### src/rtl/axi_pkg.sv
// axi_pkg: AXI burst encodings, response codes and ROM FSM states
package axi_pkg;
  typedef enum logic [1:0] {FIXED = 2'd0, INCR = 2'd1, WRAP = 2'd2} burst_t;
  localparam logic [1:0] RESP_OKAY = 2'b00;
  localparam logic [1:0] RESP_SLVERR = 2'b10;
  typedef enum logic [1:0] {RD_IDLE, RD_FETCH, RD_BURST} rd_state_t;
  typedef enum logic [1:0] {W_ADDR, W_DATA, W_RESP} wr_state_t;
endpackage

### src/rtl/axi_burst_rom_if.sv
// axi_burst_rom_if: AXI4 read/write channel bundle between a master and the ROM slave
interface axi_burst_rom_if #(
  parameter int ID_WIDTH = 1,
  parameter int DATA_WIDTH = 32
);
  logic [ID_WIDTH-1:0] arid;
  logic [31:0] araddr;
  logic [7:0] arlen;
  logic [2:0] arsize;
  logic [1:0] arburst;
  logic arvalid, arready;
  logic [ID_WIDTH-1:0] rid;
  logic [DATA_WIDTH-1:0] rdata;
  logic [1:0] rresp;
  logic rlast, rvalid, rready;
  logic [ID_WIDTH-1:0] awid;
  logic [31:0] awaddr;
  logic [7:0] awlen;
  logic [2:0] awsize;
  logic [1:0] awburst;
  logic awvalid, awready;
  logic [DATA_WIDTH-1:0] wdata;
  logic [DATA_WIDTH/8-1:0] wstrb;
  logic wlast, wvalid, wready;
  logic [ID_WIDTH-1:0] bid;
  logic [1:0] bresp;
  logic bvalid, bready;
  modport slave (
    input arid, araddr, arlen, arsize, arburst, arvalid, rready,
    input awid, awaddr, awlen, awsize, awburst, awvalid, wdata, wstrb, wlast, wvalid, bready,
    output arready, rid, rdata, rresp, rlast, rvalid, awready, wready, bid, bresp, bvalid
  );
  modport master (
    output arid, araddr, arlen, arsize, arburst, arvalid, rready,
    output awid, awaddr, awlen, awsize, awburst, awvalid, wdata, wstrb, wlast, wvalid, bready,
    input arready, rid, rdata, rresp, rlast, rvalid, awready, wready, bid, bresp, bvalid
  );
endinterface

### src/rtl/sync_rom.sv
// sync_rom: registered-output ROM; stand-in image holds each word's own index, empty image name reads zero
module sync_rom #(
  parameter int ADDR_WIDTH = 8,
  parameter int DATA_WIDTH = 32,
  parameter string ROM_FILE = ""
) (
  input logic clk,
  input logic [ADDR_WIDTH-1:0] addr,
  output logic [DATA_WIDTH-1:0] data
);
  localparam bit BLANK = ROM_FILE == "";
  always_ff @(posedge clk) data <= BLANK ? '0 : DATA_WIDTH'(addr);
endmodule

### src/rtl/axi_burst_rom.sv
// axi_burst_rom: AXI4 read-only burst slave over sync_rom; writes are drained and answered with SLVERR
module axi_burst_rom
  import axi_pkg::*;
#(
  parameter int DATA_WIDTH = 32,
  parameter int SIZE_BYTES = 1024,
  parameter int ID_WIDTH = 1,
  parameter string ROM_FILE = "boot.mem"
) (
  input logic clk,
  input logic rst,
  axi_burst_rom_if.slave axi
);
  localparam int BPB = DATA_WIDTH / 8;
  localparam int LB = $clog2(BPB);
  localparam int AW = $clog2(SIZE_BYTES / BPB);
  rd_state_t rs, rs_n;
  wr_state_t ws, ws_n;
  logic live, bad, err, accept, ar_hs, aw_hs, unused_bits;
  logic [ID_WIDTH-1:0] id, bid;
  logic [31:0] addr, rom_addr;
  logic [7:0] len, cnt;
  logic [1:0] burst;
  logic [DATA_WIDTH-1:0] q;
  function automatic logic [31:0] next_addr(input logic [31:0] a, input logic [1:0] b, input logic [7:0] l);
    logic [31:0] m;
    m = ((32'(l) + 32'd1) << LB) - 32'd1;
    return b == FIXED ? a : b == WRAP ? (a & ~m) | ((a + 32'(BPB)) & m) : a + 32'(BPB);
  endfunction
  assign ar_hs = axi.arvalid && axi.arready;
  assign aw_hs = axi.awvalid && axi.awready;
  assign accept = axi.rvalid && axi.rready;
  assign rom_addr = accept ? next_addr(addr, burst, len) : addr;
  assign err = bad || addr >= 32'(SIZE_BYTES);
  always_ff @(posedge clk) begin
    if (!rst) begin
      rs <= RD_IDLE;
      ws <= W_ADDR;
      live <= 1'b0;
      id <= '0;
      bid <= '0;
      addr <= '0;
      len <= '0;
      cnt <= '0;
      burst <= '0;
      bad <= 1'b0;
    end else begin
      rs <= rs_n;
      ws <= ws_n;
      live <= 1'b1;
      if (ar_hs) begin
        id <= axi.arid;
        addr <= axi.araddr & ~32'(BPB - 1);
        len <= axi.arlen;
        cnt <= '0;
        burst <= axi.arburst;
        bad <= axi.arsize != 3'(LB) || axi.arburst == 2'd3 ||
               (axi.arburst == WRAP && !(axi.arlen inside {8'd1, 8'd3, 8'd7, 8'd15}));
      end else if (accept) begin
        addr <= next_addr(addr, burst, len);
        cnt <= cnt + 8'd1;
      end
      if (aw_hs) bid <= axi.awid;
    end
  end
  always_comb begin
    rs_n = rs == RD_IDLE ? (ar_hs ? RD_FETCH : RD_IDLE) : rs == RD_FETCH ? RD_BURST :
           rs == RD_BURST && !(accept && axi.rlast) ? RD_BURST : RD_IDLE;
    ws_n = ws == W_ADDR ? (aw_hs ? W_DATA : W_ADDR) : ws == W_DATA ? (axi.wvalid && axi.wlast ? W_RESP : W_DATA) :
           ws == W_RESP && !axi.bready ? W_RESP : W_ADDR;
  end
  // live holds the ready outputs low for the first cycle out of reset
  assign axi.arready = live && rs == RD_IDLE;
  assign axi.rvalid = rs == RD_BURST;
  assign axi.rlast = axi.rvalid && cnt == len;
  assign axi.rresp = axi.rvalid && err ? RESP_SLVERR : RESP_OKAY;
  assign axi.rdata = axi.rvalid && !err ? q : '0;
  assign axi.rid = id;
  assign axi.awready = live && ws == W_ADDR;
  assign axi.wready = ws == W_DATA;
  assign axi.bvalid = ws == W_RESP;
  assign axi.bresp = axi.bvalid ? RESP_SLVERR : RESP_OKAY;
  assign axi.bid = bid;
  assign unused_bits = ^{axi.awaddr, axi.awlen, axi.awsize, axi.awburst, axi.wdata, axi.wstrb, rom_addr};
  sync_rom #(.ADDR_WIDTH(AW), .DATA_WIDTH(DATA_WIDTH), .ROM_FILE(ROM_FILE)) u_rom (
    .clk(clk),
    .addr(rom_addr[AW+LB-1:LB]),
    .data(q)
  );
endmodule
### src/flat_wrapper.sv
// flat-port wrapper written by rule: the top's interface ports become plain ports
module axi_burst_rom_flat import axi_pkg::*;
#(
  parameter int DATA_WIDTH = 32,
  parameter int SIZE_BYTES = 1024,
  parameter int ID_WIDTH = 1,
  parameter string ROM_FILE = "        "
)
  (clk, rst, axi_arid, axi_araddr, axi_arlen, axi_arsize, axi_arburst, axi_arvalid, axi_rready, axi_awid, axi_awaddr, axi_awlen, axi_awsize, axi_awburst, axi_awvalid, axi_wdata, axi_wstrb, axi_wlast, axi_wvalid, axi_bready, axi_arready, axi_rid, axi_rdata, axi_rresp, axi_rlast, axi_rvalid, axi_awready, axi_wready, axi_bid, axi_bresp, axi_bvalid);
  axi_burst_rom_if #(.ID_WIDTH(ID_WIDTH), .DATA_WIDTH(DATA_WIDTH)) axi_i ();
  input logic clk;
  input logic rst;
  input wire logic [$bits(axi_i.arid)-1:0] axi_arid;
  input wire logic [$bits(axi_i.araddr)-1:0] axi_araddr;
  input wire logic [$bits(axi_i.arlen)-1:0] axi_arlen;
  input wire logic [$bits(axi_i.arsize)-1:0] axi_arsize;
  input wire logic [$bits(axi_i.arburst)-1:0] axi_arburst;
  input wire logic [$bits(axi_i.arvalid)-1:0] axi_arvalid;
  input wire logic [$bits(axi_i.rready)-1:0] axi_rready;
  input wire logic [$bits(axi_i.awid)-1:0] axi_awid;
  input wire logic [$bits(axi_i.awaddr)-1:0] axi_awaddr;
  input wire logic [$bits(axi_i.awlen)-1:0] axi_awlen;
  input wire logic [$bits(axi_i.awsize)-1:0] axi_awsize;
  input wire logic [$bits(axi_i.awburst)-1:0] axi_awburst;
  input wire logic [$bits(axi_i.awvalid)-1:0] axi_awvalid;
  input wire logic [$bits(axi_i.wdata)-1:0] axi_wdata;
  input wire logic [$bits(axi_i.wstrb)-1:0] axi_wstrb;
  input wire logic [$bits(axi_i.wlast)-1:0] axi_wlast;
  input wire logic [$bits(axi_i.wvalid)-1:0] axi_wvalid;
  input wire logic [$bits(axi_i.bready)-1:0] axi_bready;
  output wire logic [$bits(axi_i.arready)-1:0] axi_arready;
  output wire logic [$bits(axi_i.rid)-1:0] axi_rid;
  output wire logic [$bits(axi_i.rdata)-1:0] axi_rdata;
  output wire logic [$bits(axi_i.rresp)-1:0] axi_rresp;
  output wire logic [$bits(axi_i.rlast)-1:0] axi_rlast;
  output wire logic [$bits(axi_i.rvalid)-1:0] axi_rvalid;
  output wire logic [$bits(axi_i.awready)-1:0] axi_awready;
  output wire logic [$bits(axi_i.wready)-1:0] axi_wready;
  output wire logic [$bits(axi_i.bid)-1:0] axi_bid;
  output wire logic [$bits(axi_i.bresp)-1:0] axi_bresp;
  output wire logic [$bits(axi_i.bvalid)-1:0] axi_bvalid;
  assign axi_i.arid = axi_arid;
  assign axi_i.araddr = axi_araddr;
  assign axi_i.arlen = axi_arlen;
  assign axi_i.arsize = axi_arsize;
  assign axi_i.arburst = axi_arburst;
  assign axi_i.arvalid = axi_arvalid;
  assign axi_i.rready = axi_rready;
  assign axi_i.awid = axi_awid;
  assign axi_i.awaddr = axi_awaddr;
  assign axi_i.awlen = axi_awlen;
  assign axi_i.awsize = axi_awsize;
  assign axi_i.awburst = axi_awburst;
  assign axi_i.awvalid = axi_awvalid;
  assign axi_i.wdata = axi_wdata;
  assign axi_i.wstrb = axi_wstrb;
  assign axi_i.wlast = axi_wlast;
  assign axi_i.wvalid = axi_wvalid;
  assign axi_i.bready = axi_bready;
  assign axi_arready = axi_i.arready;
  assign axi_rid = axi_i.rid;
  assign axi_rdata = axi_i.rdata;
  assign axi_rresp = axi_i.rresp;
  assign axi_rlast = axi_i.rlast;
  assign axi_rvalid = axi_i.rvalid;
  assign axi_awready = axi_i.awready;
  assign axi_wready = axi_i.wready;
  assign axi_bid = axi_i.bid;
  assign axi_bresp = axi_i.bresp;
  assign axi_bvalid = axi_i.bvalid;
  axi_burst_rom #(.DATA_WIDTH(DATA_WIDTH), .SIZE_BYTES(SIZE_BYTES), .ID_WIDTH(ID_WIDTH), .ROM_FILE(ROM_FILE)) u_core (.clk(clk), .rst(rst), .axi(axi_i));
endmodule
### config.mk
export PLATFORM = asap7
export DESIGN_NAME = axi_burst_rom_flat
export DESIGN_NICKNAME = d
export VERILOG_FILES = /design/src/rtl/axi_pkg.sv /design/src/rtl/axi_burst_rom_if.sv /design/src/rtl/sync_rom.sv /design/src/rtl/axi_burst_rom.sv /design/src/flat_wrapper.sv
export SDC_FILE = /design/constraint.sdc
export NUM_CORES = 1
export LEC_CHECK = 0
export BUFFER_PORTS_ARGS = -buffer_cell BUFx2_ASAP7_75t_R
export CAP_MARGIN = 10
export CORE_UTILIZATION = 51
export CORNER = TC
export CTS_BUF_LIST = BUFx16f_ASAP7_75t_R
export DETAILED_ROUTE_END_ITERATION = 8
export PLACE_DENSITY = 0.9
export SYNTH_ARGS = -nofsm -noshare
export SYNTH_HDL_FRONTEND = slang
export SYNTH_HIERARCHICAL = 1
export SYNTH_MINIMUM_KEEP_SIZE = 0
export SYNTH_SLANG_ARGS = --single-unit
### constraint.sdc
# times in ps, capacitances in fF
create_clock -name clk -period 400 [get_ports clk]
set_clock_uncertainty 10 [all_clocks]
set_input_delay 20 -clock clk [delete_from_list [all_inputs] [get_ports clk]]
set_output_delay 20 -clock clk [all_outputs]
set_load 10 [all_outputs]
==> results.yml, run 1 <==
placed_design:
  portBuffers: 70
  gp_congestion: 0.578
  dpl.hpwl_um: 943
  post-place-ws_ps: 66.5
cts:
  path_clk_slew_ps: 10
  ctsResizeCount: 0
  clockRootBuffer: "BUFx16f"
  tritoncts: "done"
  worstSkewPairLatency_ps: 47
  htree_num_levels: 3
  clk_path_buf_depth: 2
  cts_made_buffers: 9
  cts.sinks: 64
  cts_setup_buffers: 0
route:
  drc: 0
  first_pass_iters: 4
  dr_total_vias: 4758
  m3_length_um: 601
  wl_um: 1290
  initialDrtViolationCount: 96
  routed_via_density: 7.46
  wire_per_inst_um: 2.01
  ant_nets: 0
  dr_wl_m4_um: 172
  wl_m2_um: 466
finish:
  syn_to_final_growth_pct: 17.6
  drive_gt1_share_pct: 37.1
  diodes: 0
  n_fill_cell: 498
  seq_area_um2: 18.7
  multi_input_comb_area_um2: 33.5
  nNetsFinal: 691
worst_setup_path:
  worstSetupPathType: "reg -> out"
  crit_path_max_incr_delay_ps: 72
  critPathArrivalTime_ps: 355
  cp_data_required_time_ps: 370
  cpMaxStageDelayCell: "DFFHQNx1"
  path_buf_inv: 2
  start_kind: "flip-flop"
  path_delay_family: "simple AND/OR/NAND/NOR gates"
  path_max_fanout: 33
  critPathMostFrequentCell: "AND4x1"
  crit_chain: "AND4x1, AND5x1, AND4x1, BUFx3, AND3x1, BUFx2"
  cp-end-kind: "output port"
synth:
  yosysTopAreaCell: "DFFHQNx1"
  synth_seq_cells: 64
  avgSynthCellArea_um2: 0.122
  yosys_warnings: 34
  synth_ff_type: "DFFHQNx1"
  synth_commonest_cells: "DFFHQNx1 (64), AND3x1 (63), BUFx2 (56)"
  synthArstFlopShare_pct: 0
  yosysMostFrequentCell: "DFFHQNx1"
  synth.lib_cells_used.distinct: 33
  netlist_instances: 479
  synthTopCellsByArea: "DFFHQNx1 (32%), AND3x1 (9.4%), BUFx2 (7.0%), AO32x1 (4.2%), NAND2x1 (4.2%)"
  ys_seq_area_share_pct: 31.9
  netlist_area_um2: 58.6
  synth_top_area_share_pct: 31.9
global_routing:
  grt_pass1_wl_um: 2050
  grt_pass1_vias: 4456
  grt_max_degree: 51
  grt_usage_pct: 9.53
  gr-total-overflow: 0
die:
  die_w_um: 12.7
  io_pins: 180
  dieArea_um2: 162
  die_h_um: 12.7
  num_rows: 39
  initial_core_util_pct: 52.3
  core_um2: 112
sta:
  setup_ws_ps: 15.3
  setup-tns-final_ps: 0
  hold_viol_final: 0
  post-route-min-period_ps: 385
  rsz0062_at_grt: "no"
  fmax_mhz: 2600
  holdWs_ps: 1.42
  fin_crit_sh_pct: 96.2
  worst_slew_pin_slew_ps: 168
  setup_viol: 0
  slew_viol_final: 0
  relSlewSlack_pct: 47.4
power:
  leakagePower_nw: 60.9
  peakVddDrop_mv: 4.82
  powerDensity_mw_per_mm2: 8490
run:
  drv_cap: 0
worst_hold_path:
  hp-class: "in -> reg"
outcome:
  status: "finished, final reports clean"
-- stage by stage --
stage	area [um2]	utilization [%]	instances	total power (W)
global route	68.9	61.5	638	0.000596
global placement	63.8	56.9	604	0.000302
finish	68.9	61.5	638	0.000585
floorplan	59.6	-	503	0.000290
CTS	68.9	61.5	638	0.000586
detailed placement	63.8	56.9	604	0.000304
-- tightest hold or removal path, cell delays in order --
cell and delay (ps):
BUFx2 15, BUFx2 17, AO22x1 18
-- state kept, by name, indices dropped and copies added, names as in the netlist --
register	cells
u_core/axi.bid	1
u_core/len	8
u_core/u_rom/data	8
u_core/rs	2
u_core/live	1
u_core/bad	1
u_core/addr	30
u_core/cnt	8
u_core/axi.rid	1
u_core/burst	2
u_core/ws	2
-- power by group --
part	total, W	internal (W)	switching, W	leakage (nW)
logic	0.0000878	0.0000394	0.0000483	40.8
clock network	0.000281	0.000191	0.0000904	5.91
registers	0.000216	0.000205	0.0000112	14.2
total	0.000585	0.000435	0.000150	60.9
-- cell type report --
type	count	area share, %
inverters	45	3.19
clock buffers	11	5.12
well taps	78	3.30
multi-input cells	312	48.7
tie cells	26	1.65
flip-flops and latches	64	27.1
repair buffers	97	10.5
clock inverters	5	0.444
-- placed cells by master (no fill, tap or decap), types with 4 or more instances in the layout --
master	n
OAI21x1	7
OR4x1	22
INVx2	4
AND3x1	63
NAND2x1	28
XNOR2x2	14
INVx3	9
TIELOx1	26
AO32x1	21
AO221x1	5
OA31x2	4
AND5x1	4
NOR3x1	7
AND2x2	15
NOR2x1	11
AND4x1	11
OR2x2	12
BUFx3	8
DFFHQNx1	64
OA211x2	18
INVx1	37
AO21x1	14
AOI211x1	4
OR5x1	7
AOI21x1	4
OR3x1	13
OA21x2	14
BUFx2	88
BUFx16f	11
-- logic make-up after synthesis --
family	synth area share, %
buffers and inverters	10.7
other	0.149
and+or+nand+nor	31.5
DFF	31.9
AOI/OAI and AO/OA	21.2
xor gates and xnor gates	4.65
-- path summary, 6_finish.rpt --
kind	startpoint	slack (ps)	cells past startpoint	end
worst max register to register	u_core/rs[0]	66	5	u_core/addr[31]
worst max-delay path	u_core/addr[10]	15	6	axi_rdata[0]
worst min register to register	u_core/cnt[3]	62	2	u_core/cnt[3]
worst min-delay path	axi_araddr[2]	1	3	u_core/addr[2]
-- timing repair --
item	in CTS	in global routing
hold endpoints to repair	18	0
hold buffers	18	0
endpoints found under the setup margin	0	0
-- layer usage --
layer	track usage (%)	vias to the layer above	part of all wire, %
M1	-	1840	-
M2	22.0	2471	36
M3	18.5	388	47
M4	3.27	59	13
M5	2.95	0	3.5
M6	0	0	0
M7	0	-	0
Power figures use the tool's default switching activity.
==> inputs of run 2 (changes only) <==
Settings changed: CORE_ASPECT_RATIO set to 1.2.
==> results.yml, run 2 (synthesis gave the netlist of run 1 again) <==
outcome:
  status: "finished, final reports clean"
placed_design:
  portBuffers: 70
  placed_area_um2: 63.8
  gp_congestion: 0.585
  dpl.hpwl_um: 951
sta:
  post-route-min-period_ps: 376
  fin_crit_sh_pct: 93.9
  setup-tns-final_ps: 0
  hold_viol_final: 0
  holdWs_ps: 3.36
  fmax_mhz: 2660
  worst_slew_pin_slew_ps: 165
  relSlewSlack_pct: 48.4
  slew_viol_final: 0
  rsz0062_at_grt: "no"
  setup_viol: 0
cts:
  clockRootBuffer: "BUFx16f"
  ctsResizeCount: 0
  worstSkewPairLatency_ps: 47
  cts.sinks: 64
  cts_made_buffers: 9
  path_clk_slew_ps: 10
  htree_num_levels: 3
  tritoncts: "done"
  clk_path_buf_depth: 2
route:
  ant_nets: 0
  routed_via_density: 7.38
  dr_total_vias: 4762
  wire_per_inst_um: 2.01
  wl_um: 1290
  first_pass_iters: 4
  drc: 0
  initialDrtViolationCount: 150
global_routing:
  grt_pass1_vias: 4400
  grt_max_degree: 51
  grt_pass1_wl_um: 2010
  gr-total-overflow: 0
  grt_usage_pct: 9.51
finish:
  n_fill_cell: 531
  largest_reg_flops: 30
  diodes: 0
  drive_gt1_share_pct: 37.0
  design_area_um2: 69.1
  nNetsFinal: 690
  final_common_cell: "BUFx2"
  largest_register: "u_core/addr"
  syn_to_final_growth_pct: 17.9
  mostFrequentLayoutCells: "BUFx2 (89), DFFHQNx1 (64), AND3x1 (63)"
die:
  io_pins: 180
  dieArea_um2: 162
  die_w_um: 11.8
  die_h_um: 13.7
  initial_core_util_pct: 51.9
  num_rows: 43
  core_um2: 113
worst_setup_path:
  cp-end-kind: "output port"
  worstSetupPathType: "reg -> out"
  cpMaxStageDelayCell: "DFFHQNx1"
  crit_path_max_incr_delay_ps: 73
  critPathArrivalTime_ps: 346
  crit_chain: "AND4x1, AND5x1, AND4x1, AND3x1, BUFx2"
  cp_data_required_time_ps: 370
  path_max_fanout: 14
  critPathMostFrequentCell: "AND4x1"
  start_kind: "flip-flop"
power:
  peakVddDrop_mv: 4.61
  leakagePower_nw: 60.7
  powerDensity_mw_per_mm2: 8460
worst_hold_path:
  hp-class: "in -> reg"
run:
  drv_cap: 0
run 2: cell count changes in the layout (fill, tap and decap cells not counted), sizes merged:
cell	previous run	this run
BUF	108	107
run 2: stage by stage:
step / setup slack, ps / std cells / utilization (%) / power (W)
global route: 16.0 / 645 / 61.2 / 0.000595
finish: 24.3 / 645 / 61.2 / 0.000584
floorplan: 87.1 / 503 / - / 0.000290
detailed placement: 75.5 / 610 / 56.6 / 0.000303
CTS: 25.5 / 645 / 61.2 / 0.000584
global placement: 78.0 / 610 / 56.6 / 0.000301
run 2: path summary, 6_finish.rpt:
| kind | slack, ps | cells after the start | startpoint | to |
|---|---|---|---|---|
| max | 24 | 5 | u_core/addr[10] | axi_rdata[4] |
| max reg2reg | 72 | 5 | u_core/addr[14] | u_core/addr[29] |
| min | 3 | 3 | axi_araddr[2] | u_core/addr[2] |
| min reg2reg | 62 | 2 | u_core/cnt[5] | u_core/cnt[5] |
run 2: layer usage:
layer  global-route usage, %  vias up  wire length [um]
M7                         0        -                 0
M6                         0        0                 0
M5                      3.93        0                59
M4                      2.81       59               136
M3                      20.2      364               663
M2                      19.2     2501               434
M1                         -     1838                 -
run 2: critical path: cells and delay by family (launching register included):
kind | cells | cell delay [ps]
DFF | 1 | 73
and+or+nand+nor | 4 | 184
buffers and inverters | 1 | 38
run 2: timing repair:
action / 4_1_cts / 5_1_grt
hold buffers: 19 / 0
hold endpoints to repair: 19 / 0
setup buffers: 0 / 0
run 2: cell type report:
| cell class | instances | area [um2] | area share [%] |
|---|---|---|---|
| multi-input combinational | 312 | 33.5 | 48.6 |
| sequential | 64 | 18.7 | 27.0 |
| timing repair buffer | 96 | 7.16 | 10.4 |
| clock buffer | 11 | 3.53 | 5.11 |
| tap | 86 | 2.51 | 3.63 |
| inverter | 45 | 2.20 | 3.19 |
| tie | 26 | 1.14 | 1.65 |
| clock inverter | 5 | 0.306 | 0.443 |
run 2: power by group:
part / switching [W] / internal, W / leakage, nW
combinational: 0.0000473 / 0.0000390 / 40.6
sequential: 0.0000120 / 0.000205 / 14.2
clock: 0.0000902 / 0.000191 / 5.91
total: 0.000150 / 0.000435 / 60.7
==> inputs of run 3 (changes only) <==
Settings changed: CELL_PAD_IN_SITES_DETAIL_PLACEMENT set to 0, CELL_PAD_IN_SITES_GLOBAL_PLACEMENT set to 2, CORE_UTILIZATION 51 to 30, PLACE_DENSITY 0.9 to 0.89.
==> results.yml, run 3 (synthesis gave the netlist of run 1 again) <==
cts:
  worstSkewPairLatency_ps: 47
  cts-hold-fix-buffers: 19
  ctsResizeCount: 0
  cts.sinks: 64
  cts_setup_buffers: 0
  htree_num_levels: 3
  cts_made_buffers: 9
  path_clk_slew_ps: 10
  clk_path_buf_depth: 2
  tritoncts: "done"
  clockRootBuffer: "BUFx16f"
placed_design:
  placed_cells: 638
  dpl.hpwl_um: 1060
  portBuffers: 70
  gp_congestion: 0.546
sta:
  fmax_mhz: 2610
  slew_viol_final: 0
  post-route-min-period_ps: 383
  worst_slew_pin_slew_ps: 166
  setup-tns-final_ps: 0
  setup_viol: 0
  relSlewSlack_pct: 48.2
  hold_viol_final: 0
  holdWs_ps: 2.75
  rsz0062_at_grt: "no"
  fin_crit_sh_pct: 95.7
finish:
  final_common_cell: "BUFx2"
  drive_gt1_share_pct: 36.7
  layout.cells.non_filler: 671
  syn_to_final_growth_pct: 18.2
  nNetsFinal: 692
  largest_reg_flops: 30
  utilization_pct: 36.1
  largest_register: "u_core/addr"
  n_fill_cell: 938
  mostFrequentLayoutCells: "BUFx2 (89), DFFHQNx1 (64), AND3x1 (63)"
  diodes: 0
route:
  dr_wl_m4_um: 136
  m3_length_um: 703
  first_pass_iters: 2
  initialDrtViolationCount: 134
  wl_m2_um: 507
  wl_um: 1400
  ant_nets: 0
  wire_per_inst_um: 2.09
  dr_total_vias: 4597
  drc: 0
  routed_via_density: 6.85
worst_setup_path:
  cp-end-kind: "output port"
  worstReg2RegStart: "u_core/burst[0]"
  reg2reg_depth: 6
  crit_start: "u_core/addr[10]"
  start_kind: "flip-flop"
  cp_data_required_time_ps: 370
  worstSetupPathType: "reg -> out"
  path_max_fanout: 14
  critPathArrivalTime_ps: 353
global_routing:
  grt_usage_pct: 6.73
  grt_pass1_wl_um: 2170
  grt_max_degree: 51
  gr-total-overflow: 0
  grt_pass1_vias: 4437
power:
  p_switching_w: 0.000143
  powerDensity_mw_per_mm2: 7860
  seqPwrFrac_pct: 39.9
  share_comb_of_total_power_pct: 15.9
  clkPwrFrac_pct: 44.2
  internal_power_w: 0.000400
  switching_share_pct: 26.4
  peakVddDrop_mv: 2.16
  leakagePower_nw: 59.8
  total_power_w: 0.000544
die:
  die_h_um: 17.3
  io_pins: 180
  dieArea_um2: 255
  die_w_um: 14.8
  initial_core_util_pct: 30.5
  core_um2: 192
  num_rows: 56
worst_hold_path:
  hp-start: "axi_rready"
  hp-class: "in -> reg"
  min_path_cells: 3
outcome:
  status: "finished, final reports clean"
run:
  drv_cap: 0
[run 3: changes by cell type in the layout (fill, tap and decap cells not counted)]
cell	change
BUFx3	+3
BUFx16f	-2
INVx1	+2
BUFx6f	-1
INVx2	-1
INVx3	-1
[run 3: per-stage QoR]
stage / worst slack [ps] / area [um2]
after floorplan: 87.1 / 59.6
after detailed placement: 63.5 / 64.7
final: 17.1 / 69.2
after global placement: 66.6 / 64.7
after CTS: 15.6 / 69.2
after global routing: 6.10 / 69.2
[run 3: final cells by class]
type / instances / area, um2 / area share (%)
tie cells: 26 / 1.14 / 1.64
inverters: 45 / 2.20 / 3.18
well taps: 112 / 3.27 / 4.72
repair buffers: 98 / 7.28 / 10.5
clock inverters: 5 / 0.262 / 0.379
clock buffers: 9 / 2.89 / 4.17
multi-input cells: 312 / 33.5 / 48.5
flip-flops and latches: 64 / 18.7 / 27.0
[run 3: metal layers]
metal,global-route usage [%],share of wire (%),vias to the layer above
M7,0,0,-
M6,0,0,0
M5,2.65,3.9,0
M4,2.23,9.7,52
M3,14.1,50,306
M2,13.8,36,2399
M1,-,-,1840
[run 3: path summary, 6_finish.rpt]
| check | slack (ps) | end |
|---|---|---|
| setup / recovery | 17 | axi_rdata[4] |
| hold / removal | 3 | u_core/rs[1] |
| setup reg to reg | 65 | u_core/addr[6] |
| hold reg to reg | 64 | u_core/cnt[3] |
[run 3: critical path, stage by stage (launching register included)]
cell and delay [ps]:
DFFHQNx1 72, AND4x1 39, AND5x1 43, AND4x1 73
AND3x1 36, BUFx2 38
[run 3: power by group through the flow]
stage	Clock (W)	Combinational, W	Sequential [W]
2_1_floorplan	0	0.0000724	0.000218
3_3_place_gp	0	0.0000824	0.000221
4_1_cts	0.000242	0.0000867	0.000217
6_report	0.000240	0.0000867	0.000217
3_5_place_dp	0	0.0000833	0.000221
5_1_grt	0.000249	0.0000908	0.000218
